## src/rtl/logic_rs_pkg.sv

```systemverilog
// Shared types and constants for the logic-unit reservation station.
package logic_rs_pkg;

  localparam int unsigned RS_ENTRIES = 4;
  localparam int unsigned RS_TAG_W   = 4;
  localparam int unsigned RS_DATA_W  = 64;
  localparam int unsigned OP_W       = 3;

  localparam logic [OP_W-1:0] OP_AND  = 3'd0;
  localparam logic [OP_W-1:0] OP_XOR  = 3'd1;
  localparam logic [OP_W-1:0] OP_NAND = 3'd2;
  localparam logic [OP_W-1:0] OP_OR   = 3'd3;
  localparam logic [OP_W-1:0] OP_NOT  = 3'd4;
  localparam logic [OP_W-1:0] OP_NOR  = 3'd5;
  localparam logic [OP_W-1:0] OP_NEG  = 3'd6;
  localparam logic [OP_W-1:0] OP_XNOR = 3'd7;

  // Unary ops never read operand b.
  function automatic logic uses_b(input logic [OP_W-1:0] opcode);
    return !((opcode == OP_NOT) || (opcode == OP_NEG));
  endfunction

  // One station slot; a slot is READY when valid with both operands ready.
  typedef struct packed {
    logic                 valid;
    logic [OP_W-1:0]      opcode;
    logic [RS_TAG_W-1:0]  dest;
    logic                 a_rdy;
    logic                 b_rdy;
    logic [RS_TAG_W-1:0]  a_tag;
    logic [RS_TAG_W-1:0]  b_tag;
    logic [RS_DATA_W-1:0] a_val;
    logic [RS_DATA_W-1:0] b_val;
  } rs_entry_t;

endpackage

```

## src/rtl/logic_rs_select.sv

```systemverilog
// Issue picker: ready vector -> one-hot grant and index.
// LOGIC_RS_AGE_ORDER_EN: oldest ready entry wins (age matrix, i_age[i][j]=1 means i older than j);
// otherwise the lowest-index ready entry wins.
module logic_rs_select
  #(
    parameter int unsigned ENTRIES = 4,
    parameter int unsigned IDX_W   = $clog2(ENTRIES)
  )
  (
    input  logic [ENTRIES-1:0]              i_ready,
`ifdef LOGIC_RS_AGE_ORDER_EN
    input  logic [ENTRIES-1:0][ENTRIES-1:0] i_age,
`endif
    output logic [ENTRIES-1:0]              o_grant_c,
    output logic [IDX_W-1:0]                o_idx_c,
    output logic                            o_any_c
  );

  // Pick one ready entry and encode its index.
  always_comb begin
`ifdef LOGIC_RS_AGE_ORDER_EN
    logic v_blocked;
`else
    logic v_found;
`endif
    o_grant_c = '0;
    o_idx_c   = '0;
    o_any_c   = |i_ready;
`ifdef LOGIC_RS_AGE_ORDER_EN
    v_blocked = 1'b0;
    for (int i = 0; i < int'(ENTRIES); i++) begin
      v_blocked = 1'b0;
      for (int j = 0; j < int'(ENTRIES); j++) begin
        if ((j != i) && i_ready[j] && i_age[j][i]) v_blocked = 1'b1;
      end
      if (i_ready[i] && !v_blocked) o_grant_c[i] = 1'b1;
    end
`else
    v_found = 1'b0;
    for (int i = 0; i < int'(ENTRIES); i++) begin
      if (i_ready[i] && !v_found) begin
        o_grant_c[i] = 1'b1;
        v_found      = 1'b1;
      end
    end
`endif
    for (int i = 0; i < int'(ENTRIES); i++) begin
      if (o_grant_c[i]) o_idx_c = IDX_W'(i);
    end
  end

endmodule

```

## src/rtl/logic_rs.sv

```systemverilog
// Reservation station in front of the 64-bit logic unit: buffers dispatched ops,
// snoops the CDB for pending operands, issues one ready op per cycle.
// Optional macro LOGIC_RS_AGE_ORDER_EN selects oldest-first issue (age matrix);
// default build issues lowest-index first. TAG_W/DATA_W must match the package widths.
module logic_rs
  import logic_rs_pkg::*;
  #(
    parameter int unsigned ENTRIES = RS_ENTRIES,
    parameter int unsigned TAG_W   = RS_TAG_W,
    parameter int unsigned DATA_W  = RS_DATA_W,
    localparam int unsigned IDX_W  = $clog2(ENTRIES),
    localparam int unsigned OCC_W  = $clog2(ENTRIES + 1)
  )
  (
    input  logic              clk,
    input  logic              rst,
    input  logic              disp_valid,
    output logic              disp_ready,
    input  logic [OP_W-1:0]   disp_opcode,
    input  logic [TAG_W-1:0]  disp_dest,
    input  logic              disp_a_rdy,
    input  logic [DATA_W-1:0] disp_a_val,
    input  logic [TAG_W-1:0]  disp_a_tag,
    input  logic              disp_b_rdy,
    input  logic [DATA_W-1:0] disp_b_val,
    input  logic [TAG_W-1:0]  disp_b_tag,
    input  logic              cdb_valid,
    input  logic [TAG_W-1:0]  cdb_tag,
    input  logic [DATA_W-1:0] cdb_data,
    output logic              iss_valid,
    input  logic              iss_ready,
    output logic [OP_W-1:0]   iss_opcode,
    output logic [DATA_W-1:0] iss_a,
    output logic [DATA_W-1:0] iss_b,
    output logic [TAG_W-1:0]  iss_dest,
    output logic [OCC_W-1:0]  occupancy
  );

  rs_entry_t          r_ent [ENTRIES];
  logic [OCC_W-1:0]   r_occ;
  logic               r_lock;
  logic [IDX_W-1:0]   r_lock_idx;

  logic [ENTRIES-1:0] w_ready;
  logic [ENTRIES-1:0] w_grant;
  logic [ENTRIES-1:0] w_iss_sel;
  logic [IDX_W-1:0]   w_pick_idx;
  logic [IDX_W-1:0]   w_iss_idx;
  logic [IDX_W-1:0]   w_disp_idx;
  logic               w_pick_any;
  logic               w_iss_any;
  logic               w_iss_fire;
  logic               w_disp_fire;
  rs_entry_t          w_new;

`ifdef LOGIC_RS_AGE_ORDER_EN
  logic [ENTRIES-1:0][ENTRIES-1:0] r_age;
`endif

  // Per-entry readiness and lowest-index free slot for dispatch.
  always_comb begin
    logic v_found;
    w_ready    = '0;
    w_disp_idx = '0;
    v_found    = 1'b0;
    for (int i = 0; i < int'(ENTRIES); i++) begin
      w_ready[i] = r_ent[i].valid && r_ent[i].a_rdy && r_ent[i].b_rdy;
      if (!r_ent[i].valid && !v_found) begin
        w_disp_idx = IDX_W'(i);
        v_found    = 1'b1;
      end
    end
  end

  logic_rs_select #(.ENTRIES(ENTRIES), .IDX_W(IDX_W)) u_select (
    .i_ready   (w_ready),
`ifdef LOGIC_RS_AGE_ORDER_EN
    .i_age     (r_age),
`endif
    .o_grant_c (w_grant),
    .o_idx_c   (w_pick_idx),
    .o_any_c   (w_pick_any)
  );

  // A stalled offer stays locked on its entry until the unit accepts it.
  assign w_iss_any   = r_lock || w_pick_any;
  assign w_iss_idx   = r_lock ? r_lock_idx : w_pick_idx;
  assign iss_valid   = w_iss_any && !rst;
  assign w_iss_fire  = iss_valid && iss_ready;
  assign iss_opcode  = iss_valid ? r_ent[w_iss_idx].opcode : '0;
  assign iss_a       = iss_valid ? r_ent[w_iss_idx].a_val  : '0;
  assign iss_b       = iss_valid ? r_ent[w_iss_idx].b_val  : '0;
  assign iss_dest    = iss_valid ? r_ent[w_iss_idx].dest   : '0;

  assign disp_ready  = (r_occ < OCC_W'(ENTRIES));
  assign w_disp_fire = disp_valid && disp_ready;
  assign occupancy   = r_occ;

  // One-hot of the entry being offered this cycle.
  always_comb begin
    w_iss_sel = w_grant;
    if (r_lock) begin
      w_iss_sel = '0;
      for (int i = 0; i < int'(ENTRIES); i++) begin
        if (r_lock_idx == IDX_W'(i)) w_iss_sel[i] = 1'b1;
      end
    end
  end

  // New entry image, including same-cycle CDB capture for pending operands.
  always_comb begin
    w_new        = '0;
    w_new.valid  = 1'b1;
    w_new.opcode = disp_opcode;
    w_new.dest   = disp_dest;
    if (disp_a_rdy) begin
      w_new.a_rdy = 1'b1;
      w_new.a_val = disp_a_val;
    end else if (cdb_valid && (cdb_tag == disp_a_tag)) begin
      w_new.a_rdy = 1'b1;
      w_new.a_val = cdb_data;
    end else begin
      w_new.a_tag = disp_a_tag;
    end
    if (!uses_b(disp_opcode) || disp_b_rdy) begin
      w_new.b_rdy = 1'b1;
      w_new.b_val = uses_b(disp_opcode) ? disp_b_val : '0;
    end else if (cdb_valid && (cdb_tag == disp_b_tag)) begin
      w_new.b_rdy = 1'b1;
      w_new.b_val = cdb_data;
    end else begin
      w_new.b_tag = disp_b_tag;
    end
  end

  // Entry array: dispatch write, issue free, CDB wakeup; plus occupancy and issue lock.
  always_ff @(posedge clk) begin
    if (rst) begin
      for (int i = 0; i < int'(ENTRIES); i++) r_ent[i] <= '0;
      r_occ      <= '0;
      r_lock     <= 1'b0;
      r_lock_idx <= '0;
    end else begin
      for (int i = 0; i < int'(ENTRIES); i++) begin
        if (w_disp_fire && (w_disp_idx == IDX_W'(i))) begin
          r_ent[i] <= w_new;
        end else begin
          if (w_iss_fire && w_iss_sel[i]) r_ent[i].valid <= 1'b0;
          if (cdb_valid && r_ent[i].valid && !r_ent[i].a_rdy && (r_ent[i].a_tag == cdb_tag)) begin
            r_ent[i].a_rdy <= 1'b1;
            r_ent[i].a_val <= cdb_data;
          end
          if (cdb_valid && r_ent[i].valid && !r_ent[i].b_rdy && (r_ent[i].b_tag == cdb_tag)) begin
            r_ent[i].b_rdy <= 1'b1;
            r_ent[i].b_val <= cdb_data;
          end
        end
      end
      r_occ      <= r_occ + OCC_W'(w_disp_fire) - OCC_W'(w_iss_fire);
      r_lock     <= w_iss_any && !iss_ready;
      r_lock_idx <= w_iss_idx;
    end
  end

`ifdef LOGIC_RS_AGE_ORDER_EN
  // Age matrix: a newly dispatched entry is younger than every other entry.
  always_ff @(posedge clk) begin
    if (rst) begin
      r_age <= '0;
    end else if (w_disp_fire) begin
      for (int i = 0; i < int'(ENTRIES); i++) begin
        for (int j = 0; j < int'(ENTRIES); j++) begin
          if (w_disp_idx == IDX_W'(i))      r_age[i][j] <= 1'b0;
          else if (w_disp_idx == IDX_W'(j)) r_age[i][j] <= 1'b1;
        end
      end
    end
  end
`endif

endmodule
```

## config.mk

```make
export PLATFORM = asap7
export DESIGN_NAME = logic_rs
export DESIGN_NICKNAME = d
export VERILOG_FILES = /design/src/rtl/logic_rs_pkg.sv /design/src/rtl/logic_rs_select.sv /design/src/rtl/logic_rs.sv
export SDC_FILE = /design/constraint.sdc
export NUM_CORES = 1
export LEC_CHECK = 0
export ABC_AREA = 1
export BUFFER_PORTS_ARGS = -buffer_cell BUFx3_ASAP7_75t_R
export CAP_MARGIN = 20
export CORE_MARGIN = 1.2
export CORE_UTILIZATION = 40
export CORNER = BC
export CTS_CLUSTER_SIZE = 30
export DETAILED_ROUTE_END_ITERATION = 8
export PLACE_DENSITY = 0.62
export RECOVER_POWER = 100
export SYNTH_ARGS = -nofsm -noshare
export SYNTH_HDL_FRONTEND = slang
export SYNTH_HIERARCHICAL = 1
export SYNTH_MINIMUM_KEEP_SIZE = 0
export SYNTH_SLANG_ARGS = --single-unit
```

## constraint.sdc

```tcl
# times in ps, capacitances in fF
create_clock -name clk -period 360 [get_ports clk]
set_clock_uncertainty 5 [all_clocks]
set_input_delay 72 -clock clk [delete_from_list [all_inputs] [get_ports clk]]
set_output_delay 72 -clock clk [all_outputs]
set_load 1 [all_outputs]
```

==> run metrics <==
Max-slew headroom=less than 1%; total gr overflow=0; CP Data Arrival Time=approximately 330 ps; worst hold path depth=3; clock root buffer=BUFx8; Detailed Place HPWL=about 13000 um; cell taking the most area after synthesis=DFFHQNx1; first-pass detailed-route iteration total=6; worst slew pin tran=about 320 ps; drt total wl=between 15000 and 20000 um; H-tree depth=2; CTS tree=built; share of layout cells above drive strength 1=about a fifth; data required time of the critical path=approximately 280 ps; R2R depth=10; crit path launch type=flip-flop; PwrDens=9134 mW/mm^2; first-pass GRT wire length=~27000 um; Routed Antenna Nets=0; worst skew pair latency=75 ps; Max-Cap Viols=0; fin util=between 40% and 50%; Avg Cell Area, Syn=0.1195 um^2; prevailing post-synth register cell=DFFHQNx1; wire per inst=~3.3 um; Tot GR Track Use=13.05%; Initial Utilization=40.36%; chip width=around 41 um; Finish-stage setup viols=roughly 140; TritonCTS buffer count=37; library cells used by synthesis=29; clk slew on worst S/H paths=roughly 15 ps; gpl congestion=approximately 0.59; Via Count=46.59k; worst-path fanout max=19; total power=~0.0062 W; initial DRC count=between 600 and 700; dpl ws=15.15 ps; Layout area overhead=12.18%; class of the most critical setup path=reg -> out; core area=0.001497 mm^2; largest net degree at the start of global routing=66; Die ar.=approximately 0.0017 mm^2; sequential-to-total area share from yosys stat=approximately 28%; most common cell in the netlist=NAND2x1; footprint of the multi-input gates=about 380 um^2; FF/Latch Area=172.0 um^2; vias in the first global route=~41k; port buffer count=357; status=finished with violations; Final period util=113.5%; drt drc=0; Final WS setup=-48.59 ps; die extent in y=41.27 um; CP endpoint kind=output port; Post-layout nets=around 5.6k; syn nets=roughly 5.3k; Fmax=approximately 2.4 GHz; number of synthesized register bits=590; Leak Pwr=around 460 nW; Clock Sinks=~600; Peak supply drop=about 3.8 mV; RSZ-0062 raised after global routing=yes; I/O pin cnt=358; synth warn=33; num rows=~140; mapped cell area=604.3 um^2; Max Slew Vio Count=0; # diodes=0; synth top area cells=DFFHQNx1, NAND2x1, AOI21x1; failing checks=negative setup slack; asr flop ratio synth=0%; Synth top cells by count=NAND2x1, DFFHQNx1, AO21x1, INVx1, AOI21x1; Syn Inst Count=~5.1k; vias per cell=8.040; Hold Vio Cnt, Final=0; Period minus WS final=408.6 ps; Post-Route Setup TNS=-5680 ps; Hold Path Class=in -> reg; post-synth top area share=between 20% and 30%; clk buf depth=3; number of fill cells=7476
==> metal layers <==
metal	up-vias	track usage, %	wire, um
M2	26200	31.44	7337
M3	3019	26.62	9279
M1	16990	-	-
M7	-	0	1
M5	6	2.417	527
M4	374	2.839	2063
M6	3	0	9
==> kinds of logic after synthesis <==
kind of cell / after synthesis / synth area share (%)
AND/OR/NAND/NOR: 2057 / 35.97
AO/OA/AOI/OAI: 1440 / 25.27
buffers and inverters: 928 / 9.224
flip-flops: 590 / 28.47
XOR/XNOR: 39 / 1.035
adder cells (fa/ha/maj): 1 / 0.03378
==> worst max-delay path: stages, from the launching register on <==
cell      delay, ps
DFFHQNx1         45
NOR3x1           19
INVx2            13
NAND2x2           8
AOI21x1           8
AND2x2           18
NOR2x2           13
BUFx6f           18
INVx3             8
BUFx6f           17
BUFx6f           25
AO21x1           22
AOI21x1          11
BUFx3            17
==> sequential cells by signal, summed over array words and instances (netlist names) <==
signal	flops
r_ent	584
occupancy	3
r_lock_idx	2
r_lock	1
==> through the flow <==
stage / std cells / hold slack (ps) / cell area, um^2
2_1_floorplan: 5055 / 28.37 / 604.3
3_3_place_gp: 5630 / 30.59 / 645.2
3_5_place_dp: 5630 / 29.42 / 645.2
4_1_cts: 5762 / 0.1103 / 671.5
5_1_grt: 5795 / 3.069 / 677.9
6_report: 5795 / 9.393 / 677.9
==> cells in the final DEF, fill, tap and decap left out, types with 2 or more instances in the layout <==
master,synthesis,final
XNOR2x2,12,12
AND2x2,50,49
OR4x1,3,2
BUFx16f,0,32
INVx1,497,487
OAI22x1,29,29
NOR2x2,4,8
OR2x2,69,69
BUFx4f,12,21
XOR2x2,27,27
AOI22x1,32,32
BUFx3,74,543
BUFx6f,14,117
AOI21x1,438,438
INVx2,3,9
BUFx8,0,5
NOR2x1,328,324
NAND3x2,1,6
AND3x4,0,2
BUFx12f,0,39
OA21x2,9,9
BUFx12,0,3
BUFx24,0,5
AO21x1,581,578
NAND2x1,1087,1081
INVx3,4,10
NOR3x1,287,286
NAND3x1,216,211
BUFx2,324,33
NAND2x2,4,10
AND3x1,8,6
DFFHQNx1,590,590
AO21x2,0,3
OAI21x1,350,350
INVx5,0,2
==> what timing repair did <==
action                                 4_1_cts  5_1_grt
endpoints found under the hold margin       27        0
setup buffers                               27       19
resized for setup                          103       70
cloned                                      14       16
hold buffers                                27        0
setup endpoints to repair                  136      136
pin swaps                                   18       19
==> report_power, final <==
part / switching, W / total [W] / internal [W]
logic: 0.000891 / 0.00135 / 0.000454
registers: 0.0000649 / 0.00270 / 0.00263
clock network: 0.00101 / 0.00215 / 0.00114
total: 0.00196 / 0.00619 / 0.00423
==> path summary, 6_finish.rpt <==
kind	slack [ps]	from	to
worst max register to register	39	r_ent[0][145]	r_ent[0][95]
worst max-delay path	-49	r_ent[2][137]	iss_b[3]
worst min-delay path	9	cdb_data[30]	r_ent[2][94]
worst min register to register	31	r_ent[0][138]	r_ent[0][138]
==> cell type report <==
cell class,count,share of cell area (%)
Clock buffer,57,2.155
Clock inverter,8,0.1613
Inverter,504,3.308
Multi-Input combinational cell,3537,55.79
Sequential cell,590,25.38
Tap cell,358,1.540
Timing Repair Buffer,741,11.66
(Power assumes the default switching activity.)
